===== config.mk =====
export PLATFORM = asap7
export DESIGN_NAME = core_if_id
export DESIGN_NICKNAME = d
export VERILOG_FILES = /design/src/rtl/core_if_id.sv
export SDC_FILE = /design/constraint.sdc
export NUM_CORES = 1
export LEC_CHECK = 0
export ABC_AREA = 1
export BUFFER_PORTS_ARGS = -buffer_cell BUFx2_ASAP7_75t_R
export CORE_MARGIN = 1
export CORE_UTILIZATION = 46
export CORNER = WC
export CTS_CLUSTER_SIZE = 20
export DETAILED_ROUTE_END_ITERATION = 12
export PLACE_DENSITY = 0.75
export SETUP_SLACK_MARGIN = 10.0
export SLEW_MARGIN = 5
export SYNTH_ARGS = -nofsm -noshare
export SYNTH_HDL_FRONTEND = slang
export SYNTH_SLANG_ARGS = --single-unit

===== constraint.sdc =====
# times in ps, capacitances in fF
create_clock -name clk -period 340 [get_ports clk]
set_clock_uncertainty 5 [all_clocks]
set_input_delay 68 -clock clk [delete_from_list [all_inputs] [get_ports clk]]
set_output_delay 68 -clock clk [all_outputs]
set_load 1 [all_outputs]

===== src/rtl/core_if_id.sv =====
// -----------------------------------------------------------------------------
// core_if_id: IF->ID pipeline register with a valid/ready handshake.
//
// Captures an (inst_addr, inst) pair for every accepted IF beat and presents the
// pairs to decode in acceptance order, with no loss and no duplication. A taken
// jump/branch (flush_in) kills every held entry and leaves a NOP bubble.
//
// Build option (macro IF_ID_SKID_EN):
//   defined   : two entries (main M + skid S), if_ready_out comes from a flop.
//   undefined : main entry only, if_ready_out = ~id_valid_out | id_ready_in.
//
// Ports:
//   clk              clock, all state on the rising edge
//   rst              synchronous active-high reset (has priority over flush_in)
//   if_inst_addr_in  instruction address from core_if
//   if_inst_in       instruction word from core_if
//   if_valid_in      IF beat valid
//   if_ready_out     this stage can accept a beat
//   flush_in         jump/branch taken: drop all held entries
//   id_inst_addr_out address to decode (holds last main address when invalid)
//   id_inst_out      instruction to decode (NOP_INST when invalid)
//   id_valid_out     decode beat valid
//   id_ready_in      decode accepts the beat
// -----------------------------------------------------------------------------
module core_if_id #(
  parameter logic [31:0] NOP_INST   = 32'h0000_0013,
  parameter logic [31:0] RESET_ADDR = 32'h0000_0000
) (
  input  logic        clk,
  input  logic        rst,
  input  logic [31:0] if_inst_addr_in,
  input  logic [31:0] if_inst_in,
  input  logic        if_valid_in,
  output logic        if_ready_out,
  input  logic        flush_in,
  output logic [31:0] id_inst_addr_out,
  output logic [31:0] id_inst_out,
  output logic        id_valid_out,
  input  logic        id_ready_in
);

  logic        accept;
  logic        consume;
  logic        id_valid_q, id_valid_d;
  logic [31:0] m_addr_q, m_addr_d;
  logic [31:0] m_inst_q, m_inst_d;

`ifdef IF_ID_SKID_EN

  typedef enum logic [1:0] {StEmpty, StOne, StFull} state_e;

  state_e      state_q, state_d;
  logic [31:0] s_addr_q, s_addr_d;
  logic [31:0] s_inst_q, s_inst_d;
  logic        if_ready_q, if_ready_d;

  assign accept  = if_valid_in & if_ready_q;
  assign consume = id_valid_q & id_ready_in;

  always_comb begin
    state_d  = state_q;
    m_addr_d = m_addr_q;
    m_inst_d = m_inst_q;
    s_addr_d = s_addr_q;
    s_inst_d = s_inst_q;

    if (flush_in) begin
      // Any beat accepted this cycle is dropped; M keeps its old address.
      state_d  = StEmpty;
      s_addr_d = '0;
      s_inst_d = '0;
    end else begin
      unique case (state_q)
        StEmpty: begin
          if (accept) begin
            state_d  = StOne;
            m_addr_d = if_inst_addr_in;
            m_inst_d = if_inst_in;
          end
        end
        StOne: begin
          if (accept && consume) begin
            m_addr_d = if_inst_addr_in;
            m_inst_d = if_inst_in;
          end else if (accept) begin
            state_d  = StFull;
            s_addr_d = if_inst_addr_in;
            s_inst_d = if_inst_in;
          end else if (consume) begin
            state_d = StEmpty;
          end
        end
        StFull: begin
          // if_ready_q is low here, so no accept can coincide with the drain.
          if (consume) begin
            state_d  = StOne;
            m_addr_d = s_addr_q;
            m_inst_d = s_inst_q;
          end
        end
        default: state_d = StEmpty;
      endcase
    end

    id_valid_d = (state_d != StEmpty);
    if_ready_d = (state_d != StFull);
  end

  always_ff @(posedge clk) begin
    if (rst) begin
      state_q    <= StEmpty;
      m_addr_q   <= RESET_ADDR;
      m_inst_q   <= NOP_INST;
      s_addr_q   <= '0;
      s_inst_q   <= '0;
      id_valid_q <= 1'b0;
      if_ready_q <= 1'b1;
    end else begin
      state_q    <= state_d;
      m_addr_q   <= m_addr_d;
      m_inst_q   <= m_inst_d;
      s_addr_q   <= s_addr_d;
      s_inst_q   <= s_inst_d;
      id_valid_q <= id_valid_d;
      if_ready_q <= if_ready_d;
    end
  end

  assign if_ready_out = if_ready_q;

`else

  // Single entry: a new beat may enter while the held one leaves this cycle.
  assign if_ready_out = ~id_valid_q | id_ready_in;
  assign accept       = if_valid_in & if_ready_out;
  assign consume      = id_valid_q & id_ready_in;

  always_comb begin
    id_valid_d = id_valid_q;
    m_addr_d   = m_addr_q;
    m_inst_d   = m_inst_q;

    if (flush_in) begin
      id_valid_d = 1'b0;
    end else if (accept) begin
      id_valid_d = 1'b1;
      m_addr_d   = if_inst_addr_in;
      m_inst_d   = if_inst_in;
    end else if (consume) begin
      id_valid_d = 1'b0;
    end
  end

  always_ff @(posedge clk) begin
    if (rst) begin
      m_addr_q   <= RESET_ADDR;
      m_inst_q   <= NOP_INST;
      id_valid_q <= 1'b0;
    end else begin
      m_addr_q   <= m_addr_d;
      m_inst_q   <= m_inst_d;
      id_valid_q <= id_valid_d;
    end
  end

`endif

  assign id_valid_out     = id_valid_q;
  assign id_inst_out      = id_valid_q ? m_inst_q : NOP_INST;
  assign id_inst_addr_out = m_addr_q;

endmodule


==> impl_metrics.tcl, run 1 <==
set metrics [dict create \
    status "complete, but fails checks" \
    violations "negative setup slack" \
    synth-main-ff-cell "DFFHQNx1" \
    ys_seq_area_frac 0.396 \
    power_mw 0.411 \
    grt_pass1_vias 4035 \
    clock.fmax_mhz 2470 \
    fin_crit_sh 1.19 \
    ir_drop_uv 2190 \
    synth.area.top_cells "DFFHQNx1, AOI21x1, OAI21x1" \
    endpoint_kind "output port" \
    drive_above_1_share 0.552 \
    via_count 4098 \
    antenna_cells 0 \
    worstMarginPinSlew_ps 124 \
    wl_mm 1.24 \
    hp-class "input port to flip-flop" \
    cts_root_buf "BUFx2" \
    yosysTopAreaCellShare 0.396 \
    die-area_um2 149 \
    worst_ep_required_time_ps 267 \
    m4_length_um 132 \
    core_um2 101 \
    yosys.area.top_type "DFFHQNx1" \
    synthArstFlopShare 0 \
    cts_tree "built" \
    post-dp-hpwl_um 793 \
    hold_viol 0 \
    rsz0062_at_grt "true" \
    m2Wirelength_um 451 \
    ant_nets 0 \
    dp_cells 590 \
    netlist_area_um2 47.9 \
    p_int_mw 0.292 \
    seq_area_um2 19.0 \
    p_seq_frac 0.471 \
    num-nets-final 696 \
    grtUsageTotal 0.0954 \
    start_kind "flip-flop" \
    die_w_um 12.2 \
    cts_sinks 65 \
    drv_slew 0 \
    maxCapViolations 0 \
    grt_pass1_wl_mm 1.85 \
    synth_most_common_cell "NAND2x1" \
    worstPathMaxFanout 8 \
    fin_area_um2 78.8 \
    ys_top_cells_by_count "NAND2x1, INVx1, DFFHQNx1" \
    netlist_instances 389 \
    p_per_area_mw_per_mm2 5220 \
    drc_errors 0 \
    nFillCells 455 \
    drtIter0Drc 87 \
    cts.htree.levels 3 \
    critPathArrivalTime_ps 332 \
    die_h_um 12.2 \
    drtPass1Iterations 3 \
    cts_buffers 9 \
    power_frac_clock 0.275 \
    io_buffers 134 \
    synth_fp_nets 458 \
    synthToLayoutAreaGrowth_pct 64.6 \
    clkTransAtPathRegs_ps 52 \
    gp_congestion 0.521 \
    wl_m3_um 602 \
    p_comb_frac 0.253 \
    multi_input_area_um2 27.3 \
    num_rows 37 \
    synth_cell_types 11 \
    min_period_ps 405 \
    avgSynthCellArea_um2 0.123 \
    grt_overflow_total 0 \
    ys_seq_elements 65 \
    setup_viol 98 \
    slew_headroom 0.612 \
    setup_tns_ps -3351 \
    placed_area_um2 60.1 \
    critical_path_class "flip-flop to output port" \
    p_sw_frac 0.288 \
    start_util 0.472 \
    wl_per_cell_um 1.75 \
    viasPerCell 5.80 \
    ys.warnings.count 1 \
    p_leak_nw 1200 \
    clockBufferDepth 2 \
    stdcell_count 706 \
    fin_util 0.777 \
    ios 135 \
    insertion_delay_ps 93 \
    fin_ws_ps -64.9 \
    grt_max_degree 24 \
    switching_power_mw 0.118 \
]
-- final cells by class --
cell class              instances  area share
inverters                      66      0.0394
clock inverters                 1    0.000925
well taps                      74      0.0274
flip-flops and latches         65       0.241
clock buffers                  15      0.0178
repair buffers                256       0.328
multi-input cells             229       0.346
-- logic make-up after synthesis --
group	share of synthesized area
compound gates	0.312
simple gates	0.185
buf+inv	0.107
flops	0.396
-- worst paths after layout --
kind,from,endpoint,slack [ps],cells after the start
worst max-delay path,id_valid_out,id_inst_out[6],-65,4
worst min-delay path,if_inst_addr_in[10],id_inst_addr_out[10],18,4
worst max register to register,id_valid_out,id_inst_addr_out[1],-36,9
worst min register to register,id_inst_addr_out[20],id_inst_addr_out[20],87,3
-- timing repair --
| action | CTS | global route |
|---|---|---|
| endpoints found under the hold margin | 65 | 0 |
| setup buffers | 10 | 13 |
| gates resized for setup | 83 | 131 |
| setup endpoints to repair | 39 | 112 |
| gates cloned | 2 | 10 |
| pin swaps | 1 | 24 |
| hold buffers | 66 | 0 |
-- worst max-delay path: stages (launching register included) --
cell and delay (ps):
DFFHQNx2 112, BUFx12f 43, BUFx12f 34, NOR2x1 18
BUFx3 28
-- power by group through the flow --
stage | combinational, mW | clock [mW] | sequential, mW
2_1_floorplan | 0.0432 | 0 | 0.199
3_3_place_gp | 0.0663 | 0 | 0.200
3_5_place_dp | 0.0668 | 0 | 0.200
4_1_cts | 0.0841 | 0.115 | 0.193
5_1_grt | 0.109 | 0.122 | 0.194
6_report | 0.104 | 0.113 | 0.194
-- layout by cell type (no fill, tap or decap), drive strengths merged --
cell type,synthesis,layout
AO21,3,3
AOI21,64,64
BUF,29,271
DFFHQN,65,65
INV,66,67
NAND2,68,68
NOR2,32,32
OAI21,62,62
-- flip-flops by register name (all words and copies together) (netlist names) --
register / count
m_inst_q: 32
id_valid_out: 1
id_inst_addr_out: 32
-- routing by layer --
metal,GRT usage,part of all wire,up-vias
M1,-,-,1680
M2,0.203,0.36,2116
M3,0.185,0.49,237
M4,0.0470,0.11,65
M5,0.0334,0.040,0
M6,0,0,0
M7,0,0,-
-- per-stage QoR --
step                      setup slack [ps]  hold WS (ps)
final                                -64.9          18.5
after floorplan                       18.1          68.5
after detailed placement              15.1          88.5
after global routing                 -82.6          6.41
after CTS                            -62.9          17.2
after global placement                15.0          87.6
(Power assumes the default switching activity.)
==> inputs of run 2 (changes only) <==
--- a/config.mk
+++ b/config.mk
@@ -13,7 +13,7 @@
 export CTS_CLUSTER_SIZE = 20
 export DETAILED_ROUTE_END_ITERATION = 12
 export PLACE_DENSITY = 0.75
-export SETUP_SLACK_MARGIN = 10.0
+export SETUP_SLACK_MARGIN = 40.0
 export SLEW_MARGIN = 5
 export SYNTH_ARGS = -nofsm -noshare
 export SYNTH_HDL_FRONTEND = slang
==> run 2 against run 1 <==
Against the previous run: the run still ends with negative setup slack unresolved; worst hold slack improved by 1.6 ps; sequential share of layout area grew 0.15 points; first-iteration DRC count increased by 10%; maximum frequency fell by 0.34%; die area stayed put; global-route usage rose by 1.1 points; sequential cell count is the same; sequential power hardly changed; non-clock buffer count grew 28; power down 3.6%; cell count rose by 3.5%.
==> impl_metrics.tcl, run 2 (same netlist as run 1, synthesis figures left out) <==
set metrics [dict create \
    multi_input_area_um2 27.7 \
    fin_crit_sh 1.20 \
    nFillCells 463 \
    gp_congestion 0.517 \
    drc_errors 0 \
    viasPerCell 5.83 \
    final_common_cell "BUFx2" \
    worst_ep_required_time_ps 267 \
    layout_common_cells "BUFx2, AOI21x1, DFFHQNx1" \
    endpoint_kind "output port" \
    die_w_um 12.2 \
    worstMarginPinSlew_ps 138 \
    clock.fmax_mhz 2460 \
    drtIter0Drc 96 \
    p_per_area_mw_per_mm2 5060 \
    holdPathEnd "id_inst_addr_out[1]" \
    drtPass1Iterations 2 \
    via_count 4259 \
    slew_headroom 0.568 \
    hold_viol 0 \
    min_path_cells 4 \
    setup_tns_ps -5003 \
    insertion_delay_ps 92 \
    die-area_um2 149 \
    cts_buffers 9 \
    fin_ws_ps -66.3 \
    grt_pass1_vias 4342 \
    maxCapViolations 0 \
    p_leak_nw 1130 \
    ff2ff_setup_slack_ps -57 \
    worstReg2RegStart "id_valid_out" \
    power_mw 0.396 \
    m4_length_um 122 \
    wl_m3_um 633 \
    critPathArrivalTime_ps 333 \
    min_period_ps 406 \
    io_buffers 134 \
    rsz0062_at_grt "true" \
    core_um2 101 \
    ios 135 \
    die_h_um 12.2 \
    drive_above_1_share 0.589 \
    clkTransAtPathRegs_ps 48 \
    hp-class "input port to flip-flop" \
    cts_sinks 65 \
    grtUsageTotal 0.106 \
    status "complete, but fails checks" \
    wl_mm 1.26 \
    ir_drop_uv 2250 \
    violations "negative setup slack" \
    fin_area_um2 78.3 \
    worstRegToRegCells 8 \
    drv_slew 0 \
    rr_endpoint "m_inst_q[16]" \
    grt_overflow_total 0 \
    grt_pass1_wl_mm 2.04 \
    cts_root_buf "BUFx2" \
    seq_area_um2 19.0 \
    num-nets-final 724 \
    setup_viol 98 \
    num_rows 37 \
    ant_nets 0 \
    start_util 0.472 \
    highest_layer "M5" \
    grt_max_degree 26 \
    worstPathMaxFanout 15 \
    cts.htree.levels 3 \
    wl_per_cell_um 1.73 \
    cts_tree "built" \
    clockBufferDepth 2 \
    m2Wirelength_um 436 \
    antenna_cells 0 \
    synthToLayoutAreaGrowth_pct 63.6 \
    critical_path_class "flip-flop to output port" \
    placed_area_um2 59.4 \
    start_kind "flip-flop" \
    min_from "if_inst_addr_in[1]" \
    post-dp-hpwl_um 753 \
]
-- run 2: where the power goes --
group          internal [mW]  total [mW]  switching, mW
Combinational         0.0518       0.106         0.0533
Clock                 0.0390      0.0966         0.0576
Sequential             0.188       0.194        0.00543
Total                  0.279       0.396          0.116
-- run 2: worst max path at each step --
stage	slack [ps]	from	endpoint
floorplan	29	id_valid_out	id_inst_addr_out[0]
global placement	11	id_valid_out	id_inst_out[0]
detailed placement	6	id_valid_out	id_inst_out[0]
CTS	-74	id_valid_out	id_inst_out[5]
global route	-82	id_valid_out	id_inst_out[19]
finish	-66	id_valid_out	id_inst_out[19]
-- run 2: final cells by class --
| type | instances | share of cell area |
|---|---|---|
| Multi-Input combinational cell | 229 | 0.353 |
| Timing Repair Buffer | 284 | 0.320 |
| Sequential cell | 65 | 0.242 |
| Inverter | 66 | 0.0424 |
| Tap cell | 74 | 0.0275 |
| Clock buffer | 13 | 0.0143 |
-- run 2: per-stage QoR --
stage / util / cells / hold slack [ps] / setup slack [ps]
2_1_floorplan: - / 389 / 68.5 / 28.9
3_3_place_gp: 0.586 / 584 / 87.5 / 11.0
3_5_place_dp: 0.586 / 584 / 89.0 / 5.58
4_1_cts: 0.755 / 713 / 16.8 / -73.6
5_1_grt: 0.772 / 731 / 11.2 / -81.9
6_report: 0.772 / 731 / 20.0 / -66.3
-- run 2: layer usage --
| layer | vias to the layer above | global-route usage |
|---|---|---|
| M2 | 2213 | 0.215 |
| M6 | 0 | 0 |
| M7 | - | 0 |
| M1 | 1733 | - |
| M5 | 0 | 0.0448 |
| M3 | 243 | 0.222 |
| M4 | 70 | 0.0372 |
-- run 2: worst max-delay path, stage by stage, from the launching register on --
cell and delay, ps:
DFFHQNx2 125, BUFx10 60, NOR2x1 22, BUFx2 32
-- run 2: what timing repair did --
action / 4_1_cts / 5_1_grt
resized for setup: 197 / 7
cloned: 12 / 0
endpoints found under the setup margin: 131 / 131
endpoints found under the hold margin: 65 / 0
pin swaps: 7 / 0
hold buffers: 66 / 0
setup buffers: 38 / 18
